**src/rtl/jogo_pkg.sv**
```systemverilog
// Shared definitions for the ultimate tic-tac-toe board updater: cell codes,
// controller states and the table of the eight winning lines of a 3x3 board.
package jogo_pkg;

  localparam int unsigned N_CELULAS = 9;

  localparam logic [1:0] VAZIO  = 2'b00;
  localparam logic [1:0] X      = 2'b01;
  localparam logic [1:0] O      = 2'b10;
  localparam logic [1:0] EMPATE = 2'b11;

  typedef enum logic [3:0] {
    StLimpa,
    StIdle,
    StCheca,
    StErro,
    StGrava,
    StVarreMicro,
    StAtualiza,
    StVarreMacro,
    StFeito
  } estado_t;

  // Lines 0..2 rows, 3..5 columns, 6..7 diagonals; three cell indices each.
  localparam logic [0:7][0:2][3:0] LINHAS = {
    4'd0, 4'd1, 4'd2,
    4'd3, 4'd4, 4'd5,
    4'd6, 4'd7, 4'd8,
    4'd0, 4'd3, 4'd6,
    4'd1, 4'd4, 4'd7,
    4'd2, 4'd5, 4'd8,
    4'd0, 4'd4, 4'd8,
    4'd2, 4'd4, 4'd6
  };

  function automatic logic [1:0] codigo_jogador(input logic jogador);
    return jogador ? O : X;
  endfunction

endpackage

```
**src/rtl/verifica_linha.sv**
```systemverilog
// Combinational check: are all three cells of one line of a 3x3 board equal
// to the given player code.
module verifica_linha
  import jogo_pkg::*;
(
  input  logic [N_CELULAS-1:0][1:0] i_tabuleiro,
  input  logic [2:0]                i_linha,
  input  logic [1:0]                i_codigo,
  output logic                      o_acerto
);

  always_comb begin
    o_acerto = 1'b1;
    for (int k = 0; k < 3; k++) begin
      if (i_tabuleiro[LINHAS[i_linha][k]] != i_codigo) begin
        o_acerto = 1'b0;
      end
    end
  end

endmodule

```
**src/rtl/atualiza_tabuleiro.sv**
```systemverilog
// Commits one move to the 81-cell ultimate tic-tac-toe board, resolves the
// micro board and the game, and mirrors closed micro boards to an external RAM.
module atualiza_tabuleiro
  import jogo_pkg::*;
(
  input  logic       clock,
  input  logic       reset,
  input  logic       inicia,
  input  logic [3:0] macro_idx,
  input  logic [3:0] micro_idx,
  input  logic       jogador,
  output logic       ocupado,
  output logic       pronto,
  output logic       erro,
  output logic       micro_vencida,
  output logic       fim_jogo,
  output logic [1:0] vencedor,
  output logic       macro_we,
  output logic [3:0] macro_addr,
  output logic [1:0] macro_data
);

  estado_t                   r_estado;
  logic [3:0]                r_cnt;
  logic [3:0]                r_macro;
  logic [3:0]                r_micro;
  logic [1:0]                r_codigo;
  logic                      r_acerto;
  logic [1:0]                r_cel [81];
  logic [N_CELULAS-1:0][1:0] r_sombra;
  logic                      r_micro_vencida;
  logic                      r_fim;
  logic [1:0]                r_vencedor;

  logic [6:0]                w_base;
  logic [6:0]                w_idx;
  logic [1:0]                w_cel_alvo;
  logic [1:0]                w_sombra_alvo;
  logic [N_CELULAS-1:0][1:0] w_micro_tab;
  logic                      w_micro_cheio;
  logic                      w_macro_cheio;
  logic                      w_acerto_micro;
  logic                      w_acerto_macro;
  logic                      w_invalido;
  logic [1:0]                w_novo;

  // Out-of-range indices wrap here, but CHECA rejects them before any write.
  assign w_base = 7'(r_macro) * 7'd9;
  assign w_idx  = w_base + 7'(r_micro);

  always_comb begin
    w_cel_alvo = VAZIO;
    if (w_idx < 7'd81) begin
      w_cel_alvo = r_cel[w_idx];
    end
  end

  assign w_sombra_alvo = (r_macro < 4'd9) ? r_sombra[r_macro] : VAZIO;

  always_comb begin
    w_micro_cheio = 1'b1;
    w_macro_cheio = 1'b1;
    for (int i = 0; i < N_CELULAS; i++) begin
      w_micro_tab[i] = VAZIO;
      if (w_base + 7'(i) < 7'd81) begin
        w_micro_tab[i] = r_cel[w_base + 7'(i)];
      end
      if (w_micro_tab[i] == VAZIO) w_micro_cheio = 1'b0;
      if (r_sombra[i] == VAZIO)    w_macro_cheio = 1'b0;
    end
  end

  assign w_invalido = (r_macro > 4'd8) || (r_micro > 4'd8) || (w_cel_alvo != VAZIO) ||
                      (w_sombra_alvo != VAZIO) || r_fim;

  assign w_novo = r_acerto ? r_codigo : (w_micro_cheio ? EMPATE : VAZIO);

  verifica_linha u_linha_micro (
    .i_tabuleiro (w_micro_tab),
    .i_linha     (r_cnt[2:0]),
    .i_codigo    (r_codigo),
    .o_acerto    (w_acerto_micro)
  );

  // Player codes are never 11, so drawn macro cells can't complete a line.
  verifica_linha u_linha_macro (
    .i_tabuleiro (r_sombra),
    .i_linha     (r_cnt[2:0]),
    .i_codigo    (r_codigo),
    .o_acerto    (w_acerto_macro)
  );

  always_ff @(posedge clock) begin
    if (reset) begin
      r_estado        <= StLimpa;
      r_cnt           <= '0;
      r_macro         <= '0;
      r_micro         <= '0;
      r_codigo        <= X;
      r_acerto        <= 1'b0;
      r_sombra        <= '0;
      r_micro_vencida <= 1'b0;
      r_fim           <= 1'b0;
      r_vencedor      <= VAZIO;
      for (int i = 0; i < 81; i++) begin
        r_cel[i] <= VAZIO;
      end
    end else begin
      unique case (r_estado)
        StLimpa: begin
          if (r_cnt == 4'(N_CELULAS - 1)) begin
            r_cnt    <= '0;
            r_estado <= StIdle;
          end else begin
            r_cnt <= r_cnt + 4'd1;
          end
        end
        StIdle: begin
          if (inicia) begin
            r_macro         <= macro_idx;
            r_micro         <= micro_idx;
            r_codigo        <= codigo_jogador(jogador);
            r_micro_vencida <= 1'b0;
            r_estado        <= StCheca;
          end
        end
        StCheca: r_estado <= w_invalido ? StErro : StGrava;
        StErro:  r_estado <= StIdle;
        StGrava: begin
          r_cel[w_idx] <= r_codigo;
          r_cnt        <= '0;
          r_acerto     <= 1'b0;
          r_estado     <= StVarreMicro;
        end
        StVarreMicro: begin
          r_acerto <= r_acerto | w_acerto_micro;
          r_cnt    <= r_cnt + 4'd1;
          if (r_cnt == 4'd7) r_estado <= StAtualiza;
        end
        StAtualiza: begin
          if (w_novo != VAZIO) begin
            r_sombra[r_macro] <= w_novo;
            r_micro_vencida   <= 1'b1;
          end
          r_cnt    <= '0;
          r_acerto <= 1'b0;
          r_estado <= StVarreMacro;
        end
        StVarreMacro: begin
          r_acerto <= r_acerto | w_acerto_macro;
          r_cnt    <= r_cnt + 4'd1;
          if (r_cnt == 4'd7) begin
            if (r_acerto || w_acerto_macro) begin
              r_fim      <= 1'b1;
              r_vencedor <= r_codigo;
            end else if (w_macro_cheio) begin
              r_fim      <= 1'b1;
              r_vencedor <= EMPATE;
            end
            r_estado <= StFeito;
          end
        end
        StFeito: r_estado <= StIdle;
        default: r_estado <= StLimpa;
      endcase
    end
  end

  assign ocupado       = (r_estado != StIdle);
  assign pronto        = (r_estado == StErro) || (r_estado == StFeito);
  assign erro          = (r_estado == StErro);
  assign micro_vencida = r_micro_vencida;
  assign fim_jogo      = r_fim;
  assign vencedor      = r_vencedor;

  always_comb begin
    macro_we   = 1'b0;
    macro_addr = r_macro;
    macro_data = VAZIO;
    if (r_estado == StLimpa) begin
      macro_we   = 1'b1;
      macro_addr = r_cnt;
    end else if (r_estado == StAtualiza) begin
      macro_we   = (w_novo != VAZIO);
      macro_data = w_novo;
    end
  end

endmodule

```
**config.mk**
```make
export PLATFORM = asap7
export DESIGN_NAME = atualiza_tabuleiro
export DESIGN_NICKNAME = d
export VERILOG_FILES = /design/src/rtl/jogo_pkg.sv /design/src/rtl/verifica_linha.sv /design/src/rtl/atualiza_tabuleiro.sv
export SDC_FILE = /design/constraint.sdc
export NUM_CORES = 1
export LEC_CHECK = 0
export ABC_AREA = 1
export BUFFER_PORTS_ARGS = -buffer_cell BUFx2_ASAP7_75t_R
export CAP_MARGIN = 40
export CORE_MARGIN = 2.5
export CORE_UTILIZATION = 55
export CORNER = BC
export DETAILED_ROUTE_END_ITERATION = 10
export MAX_ROUTING_LAYER = M5
export PLACE_DENSITY = 0.76
export SLEW_MARGIN = 40
export SYNTH_ARGS = -nofsm -noshare
export SYNTH_HDL_FRONTEND = slang
export SYNTH_HIERARCHICAL = 1
export SYNTH_MINIMUM_KEEP_SIZE = 0
export SYNTH_SLANG_ARGS = --single-unit
```
**constraint.sdc**
```tcl
# times in ps, capacitances in fF
create_clock -name clock -period 455 [get_ports clock]
set_input_delay 91 -clock clock [delete_from_list [all_inputs] [get_ports clock]]
set_output_delay 91 -clock clock [all_outputs]
set_load 2 [all_outputs]
```
==> results.toml, run 1 <==
[timing]
clock.fmax_mhz = 1810
hold_viol_final = 0
finalClockSkew_ps = 9.99
setup_ws_ps = -98.1
setup_viol = 4
post-route-period-util_pct = 122
maxSlewViolCount = 0
slew_headroom_pct = 52.9
worst_pin_slew_ps = 151
fin_crit_ps = 553
rsz0062_at_grt = "yes"

[status]
status = "finished with violations"
violations = "negative setup slack"

[setup_path]
critPathArrivalTime_ps = 462
end_kind = "output pin"
critical_path.startpoint_type = "flip-flop"
cp_max_fo = 23
crit_type = "reg -> out"
worstPathRequired_ps = 364

[clocking]
htree_levels = 1
path_clk_slew_ps = 17
cts_root_buf = "BUFx8"
cts_tree = "done"
cts_buffer_depth = 3
cts.sinks = 297
cts_buffers = 20
clkLatencyLatePin_ps = 79

[cells_and_area]
insertedDiodeCount = 0
nets = 5840
drive_above_1_share_pct = 20.3
stdcell_area_um2 = 642
syn_to_final_growth_pct = 11.9

[run]
cap_violations = 0

[yosys]
yosysUniqueCellTypes = 44
synth_area_um2 = 574
ys_seq_area_share_pct = 15.1
ys_ff_latch = 297
yosys_warnings = 34
syn_avg_cell_area_um2 = 0.106
synth_nets = 5439
syn_inst = 5425

[floorplan]
dieWidth_um = 37.3
start_util_pct = 55.8
die_h_um = 37.3
ios = 26
rows = 118
core-area_um2 = 1030
die_area_um2 = 1390

[detailed_routing]
vias = 52800
vias_per_cell = 8.61
wl_m2_um = 5720
wl_per_cell_um = 3.12
dr_wl_m4_um = 3630
dr.pass1.iters = 5
wl_m3_um = 8890
routed_wirelength_um = 19100
drc_errors = 0
drt_iter0_drc = 1118
ant_nets = 0

[pwr]
swShare_pct = 55.6
ir_worst_vdd_uv = 7900
p_switching_mw = 4.80
p_leak_nw = 485
p_clk_share_pct = 10.4
internal_power_mw = 3.82
combPwrFrac_pct = 77.6
seq_power_share_pct = 12.1
powerDensity_nw_per_um2 = 13400

[global_routing]
grt_pass1_wl_um = 27300
track_usage_pct = 20.5
grt_pass1_vias = 44900
grt.overflow.total = 0
grt_max_degree = 77

[hold_path]
worstHoldPathType = "in -> reg"

[place]
placed_area_um2 = 622
place_ws_ps = -0.431
place_congestion = 0.852
place.port_buffers = 25
hpwlAfterDp_um = 15300
-- power by group through the flow --
stage / Clock (mW) / Combinational [mW] / Sequential, mW
after floorplan: 0 / 4.88 / 1.07
after global placement: 0 / 6.30 / 1.07
after detailed placement: 0 / 6.34 / 1.07
after CTS: 0.890 / 6.45 / 1.04
after global routing: 0.919 / 6.79 / 1.04
final: 0.896 / 6.68 / 1.04
-- layout by cell type (no fill, tap or decap), drive strengths merged, types with 12 or more instances in the layout --
| cell type | count |
|---|---|
| AOI21 | 722 |
| OAI21 | 958 |
| BUF | 781 |
| XNOR2 | 12 |
| XOR2 | 28 |
| NOR3 | 25 |
| NAND3 | 54 |
| AND2 | 70 |
| AND3 | 169 |
| INV | 681 |
| AO21 | 359 |
| DFFHQN | 297 |
| OA21 | 170 |
| AO32 | 124 |
| NAND2 | 490 |
| NOR2 | 822 |
| OR4 | 22 |
-- cells in the mapped netlist (all sizes together) --
library cell	instances	area share [%]
OAI21	958	19
NOR2	822	13
AOI21	722	15
INV	675	5.2
NAND2	490	7.5
BUF	378	5.8
AO21	359	5.5
DFFHQN	297	15
OA21	170	3.0
AND3	169	2.6
AO32	124	2.5
AND2	70	1.1
NAND3	54	1.5
XOR2	28	0.80
NOR3	25	0.84
OR4	22	0.39
AND4	11	0.20
XNOR2	11	0.31
AND5	7	0.14
OR2	7	0.11
OR3	7	0.11
OA211	5	0.10
AO22	4	0.092
OA22	3	0.076
AOI22	2	0.051
FA	2	0.071
MAJ	2	0.046
AOI211	1	0.031
-- critical path, cell delays in order, from the launching register on --
cell	delay (ps)
DFFHQNx3	54
BUFx6f	19
BUFx3	19
BUFx24	22
NOR2x2	18
INVx1	10
NAND2x1	15
NAND2x1	15
AOI21x1	12
OAI21x1	10
AOI21x1	12
OAI21x1	12
NAND2x1	12
NOR2x1	17
NOR2x2	12
NOR2x1	11
NOR2x1	10
NAND2x1	13
OAI21x1	16
OAI21x1	15
NAND2x2	10
BUFx3	16
-- state kept, by name, summed over array words and instances, names as in the netlist --
name           count
r_macro            4
r_codigo           2
r_estado           4
r_acerto           1
r_sombra          18
r_cel            256
r_cnt              4
micro_vencida      1
r_micro            4
fim_jogo           1
vencedor           2
-- repair_timing --
action	CTS	global route
endpoints found under the setup margin	3	14
hold buffers	0	0
setup buffers	18	23
pin swaps	20	46
resized for setup	44	58
cloned	4	1
-- layout make-up --
type | instances | area, µm²
sequential | 297 | 86.7
inverter | 675 | 30.5
multi-input combinational | 4076 | 427
clock inverter | 11 | 2.42
clock buffer | 25 | 6.87
timing repair buffer | 756 | 80.4
fill | 5289 | 385
tap | 296 | 8.63
-- stage by stage --
stage	utilization (%)	setup TNS, ps	instances	total power, mW	hold slack [ps]
after floorplan	-	-4.87	5425	5.95	40.5
after global placement	60.5	0	6053	7.37	44.5
after detailed placement	60.6	-0.431	6054	7.41	43.1
after CTS	61.9	-269	6110	8.38	20.3
after global routing	62.5	-350	6136	8.74	22.8
final	62.5	-313	6136	8.62	28.7
-- per-layer routing --
metal | part of all wire (%) | global-route usage, %
M4 | 19 | 6.52
M3 | 46 | 31.0
M2 | 30 | 35.2
M5 | 4.7 | 4.16
M6 | 0 | -
M7 | 0 | -
-- path summary, 6_finish.rpt --
kind / slack, ps / from / cells after the start / to
setup / recovery: -98 / r_macro[0] / 21 / macro_we
hold / removal: 29 / micro_idx[1] / 2 / r_micro[1]
setup reg to reg: -19 / r_macro[0] / 27 / r_acerto
hold reg to reg: 45 / micro_vencida / 1 / micro_vencida
-- cell families after synthesis --
| kind of cell | Yosys count | synth area share, % |
|---|---|---|
| DFF | 297 | 15.1 |
| xor gates and xnor gates | 39 | 1.11 |
| buffers and inverters | 1053 | 11.0 |
| adders and majority gates | 4 | 0.117 |
| AOI/OAI and AO/OA | 2348 | 45.5 |
| and+or+nand+nor | 1684 | 27.1 |
Note: power is estimated with default switching activity, not from simulation.
==> run 2, diff against run 1 <==
--- a/config.mk
+++ b/config.mk
@@ -8,12 +8,14 @@
 export ABC_AREA = 1
 export BUFFER_PORTS_ARGS = -buffer_cell BUFx2_ASAP7_75t_R
 export CAP_MARGIN = 40
+export CELL_PAD_IN_SITES_DETAIL_PLACEMENT = 0
+export CELL_PAD_IN_SITES_GLOBAL_PLACEMENT = 1
 export CORE_MARGIN = 2.5
-export CORE_UTILIZATION = 55
+export CORE_UTILIZATION = 45
 export CORNER = BC
 export DETAILED_ROUTE_END_ITERATION = 10
 export MAX_ROUTING_LAYER = M5
-export PLACE_DENSITY = 0.76
+export PLACE_DENSITY_LB_ADDON = 0.1
 export SLEW_MARGIN = 40
 export SYNTH_ARGS = -nofsm -noshare
 export SYNTH_HDL_FRONTEND = slang
==> run 2 against run 1 <==
The run still ends with negative setup slack unresolved; critical path depth shrank 1; clock power shrank 3.0%; global-route usage shrank 1.1 points; largest cell class unchanged.
==> results.toml, run 2 (synthesized netlist as in run 1, its figures left out) <==
[detailed_routing]
vias_per_cell = 8.44
wl_m3_um = 10300
ant_nets = 0
drt_iter0_drc = 869
wl_m2_um = 8200
vias = 52600
drc_errors = 0
dr.pass1.iters = 7
routed_wirelength_um = 21700
wl_per_cell_um = 3.48
dr_wl_m4_um = 2700

[timing]
finalClockSkew_ps = 7.85
rsz0062_at_grt = "yes"
maxSlewViolCount = 0
clock.fmax_mhz = 1810
setup_ws_ps = -96.4
worst_pin_slew_ps = 180
hold_viol_final = 0
setup_viol = 4
slew_headroom_pct = 43.7
hold_slack_ps = 31.7
post-route-period-util_pct = 121
fin_crit_ps = 551

[cells_and_area]
nets = 5906
final_common_cell = "OAI21x1"
regArea_um2 = 86.7
insertedDiodeCount = 0
syn_to_final_growth_pct = 13.6
multi_input_area_um2 = 427
drive_above_1_share_pct = 21.3
top_register = "r_cel"
largest_reg_flops = 256
top_regs = "r_cel (256), r_sombra (18)"
fillerInstances = 7312
stdcell_area_um2 = 652
layout_common_cells = "958 x OAI21x1, 776 x NOR2x1, 722 x AOI21x1"

[hold_path]
worstHoldPathType = "in -> reg"
hold_path_depth = 2
hold_start = "micro_idx[1]"

[global_routing]
top_usage_layer = "M2"
grt_pass1_wl_um = 29700
grt_pass1_vias = 43300
grtUsagem3_pct = 30.0
use_m4_pct = 5.04
grt_max_degree = 70
grt.overflow.total = 0
grtUsagem2_pct = 35.5
track_usage_pct = 19.5

[clocking]
cts_buffers = 19
cts.sinks = 297
cts_tree = "done"
htree_levels = 1
cts_hold_buffers = 0
path_clk_slew_ps = 16
cts_buffer_depth = 3
clkLatencyLatePin_ps = 73
cts_root_buf = "BUFx8"

[pwr]
fin_total_pwr_mw = 8.87
powerDensity_nw_per_um2 = 13600
p_clk_share_pct = 9.8
combPwrFrac_pct = 78.5
ir_worst_vdd_uv = 4700
internal_power_mw = 3.99
seq_power_share_pct = 11.7
p_switching_mw = 4.87
p_leak_nw = 499
swShare_pct = 55.0

[setup_path]
rr_worst_depth = 26
critical_path.startpoint_type = "flip-flop"
cp_max_fo = 69
end_kind = "output pin"
timing.rr.start = "r_macro[0]"
critPathArrivalTime_ps = 460
cp-startpoint = "r_macro[0]"
worstPathRequired_ps = 364
crit_type = "reg -> out"

[place]
placed_area_um2 = 628
hpwlAfterDp_um = 17400
place.port_buffers = 25
place_congestion = 0.761

[status]
violations = "negative setup slack"
status = "finished with violations"

[floorplan]
die_h_um = 40.7
core-area_um2 = 1260
ios = 26
start_util_pct = 45.5
die_area_um2 = 1660
rows = 131
dieWidth_um = 40.7

[run]
cap_violations = 0
-- run 2: changes by cell type in the layout (fill, tap and decap cells not counted), moves of 3 or more --
cell	before	now
BUFx2	27	24
INVx3	13	5
BUFx12f	16	27
BUFx24	2	5
INVx2	16	19
NOR2x2	38	46
BUFx6f	168	183
BUFx4f	7	15
NOR2x1	784	776
BUFx3	533	571
BUFx16f	23	20
-- run 2: timing repair --
item	CTS	global route
gates resized for setup	37	101
setup endpoints to repair	3	7
pin swaps	29	79
setup buffers	25	29
cloned	2	9
-- run 2: path summary, 6_finish.rpt --
check             endpoint  slack, ps
max               macro_we        -96
min             r_micro[1]         32
max reg2reg       r_acerto        -18
min reg2reg  micro_vencida         43
-- run 2: power groups by stage --
stage	clock [mW]	sequential, mW	combinational [mW]
floorplan	0	1.07	4.88
global placement	0	1.07	6.60
detailed placement	0	1.07	6.61
CTS	0.879	1.04	6.72
global route	0.906	1.04	7.11
finish	0.869	1.04	6.96
-- run 2: cell type report --
| cell class | instances | area share [%] |
|---|---|---|
| Sequential cell | 297 | 13.3 |
| Clock inverter | 4 | 0.101 |
| Inverter | 675 | 4.71 |
| Clock buffer | 29 | 1.17 |
| Tap cell | 328 | 1.47 |
| Multi-Input combinational cell | 4076 | 65.5 |
| Timing Repair Buffer | 823 | 13.7 |
-- run 2: through the flow --
stage	util, %	setup WS (ps)	setup TNS, ps	std cells
2_1_floorplan	-	-4.87	-4.87	5425
3_3_place_gp	49.8	-9.09	-21.9	6131
3_5_place_dp	49.8	-8.76	-25.9	6131
4_1_cts	50.9	-86.3	-259	6191
5_1_grt	51.7	-103	-331	6232
6_report	51.7	-96.4	-299	6232
-- run 2: worst max-delay path: stages, from the launching register on --
cell and delay, ps:
DFFHQNx3 52, BUFx6f 18, BUFx6f 13, BUFx6f 14, OAI21x1 18, NAND2x2 12, BUFx24 25, AOI21x1 26
OAI21x1 10, AOI21x1 15, INVx1 10, AOI21x1 12, OAI21x1 11, NAND2x1 15, OAI21x1 9, NOR2x1 14
NAND2x1 14, OAI21x1 15, OAI21x1 14, NAND2x2 9, BUFx3 16
-- run 2: layer usage --
metal	share of wire, %	vias to the layer above
M5	2.0	0
M2	38	29600
M4	12	277
M7	0	-
M1	-	19100
M3	48	3643
M6	0	0
==> run 3, diff against run 2 <==
--- a/config.mk
+++ b/config.mk
@@ -5,7 +5,6 @@
 export SDC_FILE = /design/constraint.sdc
 export NUM_CORES = 1
 export LEC_CHECK = 0
-export ABC_AREA = 1
 export BUFFER_PORTS_ARGS = -buffer_cell BUFx2_ASAP7_75t_R
 export CAP_MARGIN = 40
 export CELL_PAD_IN_SITES_DETAIL_PLACEMENT = 0
==> run 3 against run 2 <==
The flow still finishes with violations (negative setup slack); combinational power fell by 98%; clock skew rose by 3.0 ps; first-iteration DRC count up 69%; critical endpoint unchanged; largest power group is now registers.
==> results.toml, run 3 <==
[status]
status = "finished with violations"
violations = "negative setup slack"

[timing]
rsz0062_at_grt = "yes"
post-route-period-util_pct = 122
fin_crit_ps = 556
fin_setup_tns_ps = -378
finalClockSkew_ps = 10.9
clock.fmax_mhz = 1800
worst_pin_slew_ps = 175
setup_viol = 7
maxSlewViolCount = 0
hold_viol_final = 0
slew_headroom_pct = 45.3
setup_ws_ps = -101

[pwr]
seq_power_share_pct = 49.1
p_switching_uw = 446
p_leak_nw = 377
fin_total_pwr_mw = 1.94
combPwrFrac_pct = 6.3
ir_worst_vdd_uv = 2740
powerDensity_nw_per_um2 = 4490
swShare_pct = 23.0
internal_power_mw = 1.49
p_clk_share_pct = 44.6

[run]
cap_violations = 0

[cells_and_area]
utilization_pct = 50.4
top_regs = "r_cel (246), r_sombra (18)"
stdcell_area_um2 = 432
drive_above_1_share_pct = 40.5
multi_input_area_um2 = 273
insertedDiodeCount = 0
layout_common_cells = "395 x OA211x2, 361 x NAND2x1, 356 x OR3x1"
regArea_um2 = 83.8
syn_to_final_growth_pct = 10.5
nets = 3685
top_register = "r_cel"
fillerInstances = 4644
largest_reg_flops = 246
final_common_cell = "OA211x2"

[hold_path]
hold_path_depth = 1
hold_start = "vencedor[1]"
hold_end = "vencedor[1]"
worstHoldPathType = "reg -> reg"

[setup_path]
slowest_delay_ps = 52
crit_chain = "BUFx6f > BUFx12f > BUFx12f > BUFx12f > OA211x2 > OA33x2 > AND3x4 > OR4x1 > OA211x2 > OR4x1 > AND4x1 > AND4x2 > AOI211x1 > NOR2x1 > OR2x2 > BUFx6f"
critPathArrivalTime_ps = 465
cp_max_fo = 8
timing.rr.start = "r_macro[1]"
path_buf_inv = 5
crit_slowest_cell = "DFFHQNx3"
crit_type = "reg -> out"
end_kind = "output pin"
r2r-end = "r_acerto"
critical_path.startpoint_type = "flip-flop"
rr_worst_depth = 23
crit_family = "simple AND/OR/NAND/NOR gates"
ff2ff_setup_slack_ps = -39
worstPathRequired_ps = 364
crit_top_cell = "BUFx12f"

[clocking]
cts_buffers = 18
cts_root_buf = "BUFx8"
cts_buffer_depth = 3
clkLatencyLatePin_ps = 75
cts_tree = "done"
cts.sinks = 287
path_clk_slew_ps = 15
cts_hold_buffers = 0
htree_levels = 1

[place]
place.port_buffers = 25
hpwlAfterDp_um = 11500
place_congestion = 0.854
place_ws_ps = -26.6
placed_area_um2 = 413

[yosys]
syn_avg_cell_area_um2 = 0.111
yosys.area.top_type = "DFFHQNx1"
yosysTopAreaCellShare_pct = 21.4
synth_nets = 3532
syn_inst = 3518
yosysUniqueCellTypes = 49
yosys-top-cells-area = "DFFHQNx1 21%, OA211x2 12%, NAND2x1 8.2%"
ys.flop_type = "DFFHQNx1"
ys_seq_area_share_pct = 21.4
synth_area_um2 = 392
yosys_warnings = 34
synthTopCellsByCount = "395 x OA211x2, 368 x NAND2x1, 356 x OR3x1"
synthArstFlopShare_pct = 0
yosys.cell_count.top_type = "OA211x2"
ys_ff_latch = 287

[global_routing]
grt_pass1_wl_um = 20800
grt_max_degree = 87
track_usage_pct = 18.5
grt.overflow.total = 0
grt_pass1_vias = 31400

[floorplan]
ios = 26
rows = 108
start_util_pct = 45.6
die_h_um = 34.5
dieWidth_um = 34.5
core-area_um2 = 858
die_area_um2 = 1190

[detailed_routing]
routed_wirelength_um = 15000
dr.pass1.iters = 4
ant_nets = 0
vias = 37800
drc_errors = 0
drt_iter0_drc = 1466
vias_per_cell = 9.57
wl_per_cell_um = 3.80
==> run 3: what timing repair did <==
action                     CTS  global route
resized for setup           65            29
pin swaps                   30            34
cloned                       4             2
hold endpoints to repair     0             0
setup endpoints to repair    7             8
setup buffers               32            19
==> run 3: through the flow <==
step | std cells | hold slack, ps
detailed placement | 3863 | 41.2
global route | 3954 | 37.2
global placement | 3863 | 40.6
floorplan | 3518 | 37.9
CTS | 3930 | 36.6
finish | 3954 | 41.5
==> run 3: cell families (layout without fill, tap and decap cells) <==
| group | after synthesis | count (layout) | synth area share [%] |
|---|---|---|---|
| xor gates and xnor gates | 29 | 29 | 1.19 |
| adders and majority gates | 7 | 7 | 0.272 |
| DFF | 287 | 287 | 21.4 |
| AOI/OAI and AO/OA | 1319 | 1319 | 37.9 |
| and+or+nand+nor | 1331 | 1331 | 30.2 |
| buffers and inverters | 545 | 710 | 9.05 |
==> run 3: layout make-up <==
type	count	share of cell area, %
clock buffer	27	1.79
clock inverter	5	0.101
inverter	230	2.40
multi-input combinational	2686	63.2
sequential	287	19.4
tap	271	1.83
timing repair buffer	448	11.3
==> run 3: worst reg2reg max path, delay by kind of cell, from the launching register on <==
kind / cells / stage delay [ps]
simple gates: 5 / 100
flops: 1 / 50
compound gates: 11 / 224
buf+inv: 7 / 107
==> run 3: power groups by stage <==
stage	Clock (mW)	Sequential (mW)	Combinational, mW
after floorplan	0	0.985	0.0995
after global placement	0	0.985	0.114
after detailed placement	0	0.985	0.115
after CTS	0.872	0.954	0.117
after global routing	0.900	0.951	0.125
final	0.866	0.953	0.122
==> run 3: worst max-delay path by stage <==
stage	slack [ps]	endpoint	cells past startpoint	start
6_report	-101	macro_we	16	r_macro[1]
4_1_cts	-95	macro_we	17	r_macro[1]
5_1_grt	-107	macro_we	18	r_macro[1]
3_3_place_gp	-29	macro_we	15	r_macro[1]
2_1_floorplan	-0.3	r_estado[2]	23	r_macro[0]
3_5_place_dp	-27	macro_we	15	r_macro[1]
==> run 3: metal layers <==
metal / up-vias / wire length (µm) / global-route usage (%) / part of all wire [%]
M1: 13000 / - / - / -
M7: - / 0 / - / 0
M3: 3529 / 7420 / 30.2 / 49
M5: 0 / 499 / 2.54 / 3.3
M2: 20900 / 5160 / 32.4 / 34
M4: 404 / 1960 / 3.45 / 13
M6: 0 / 0 / - / 0
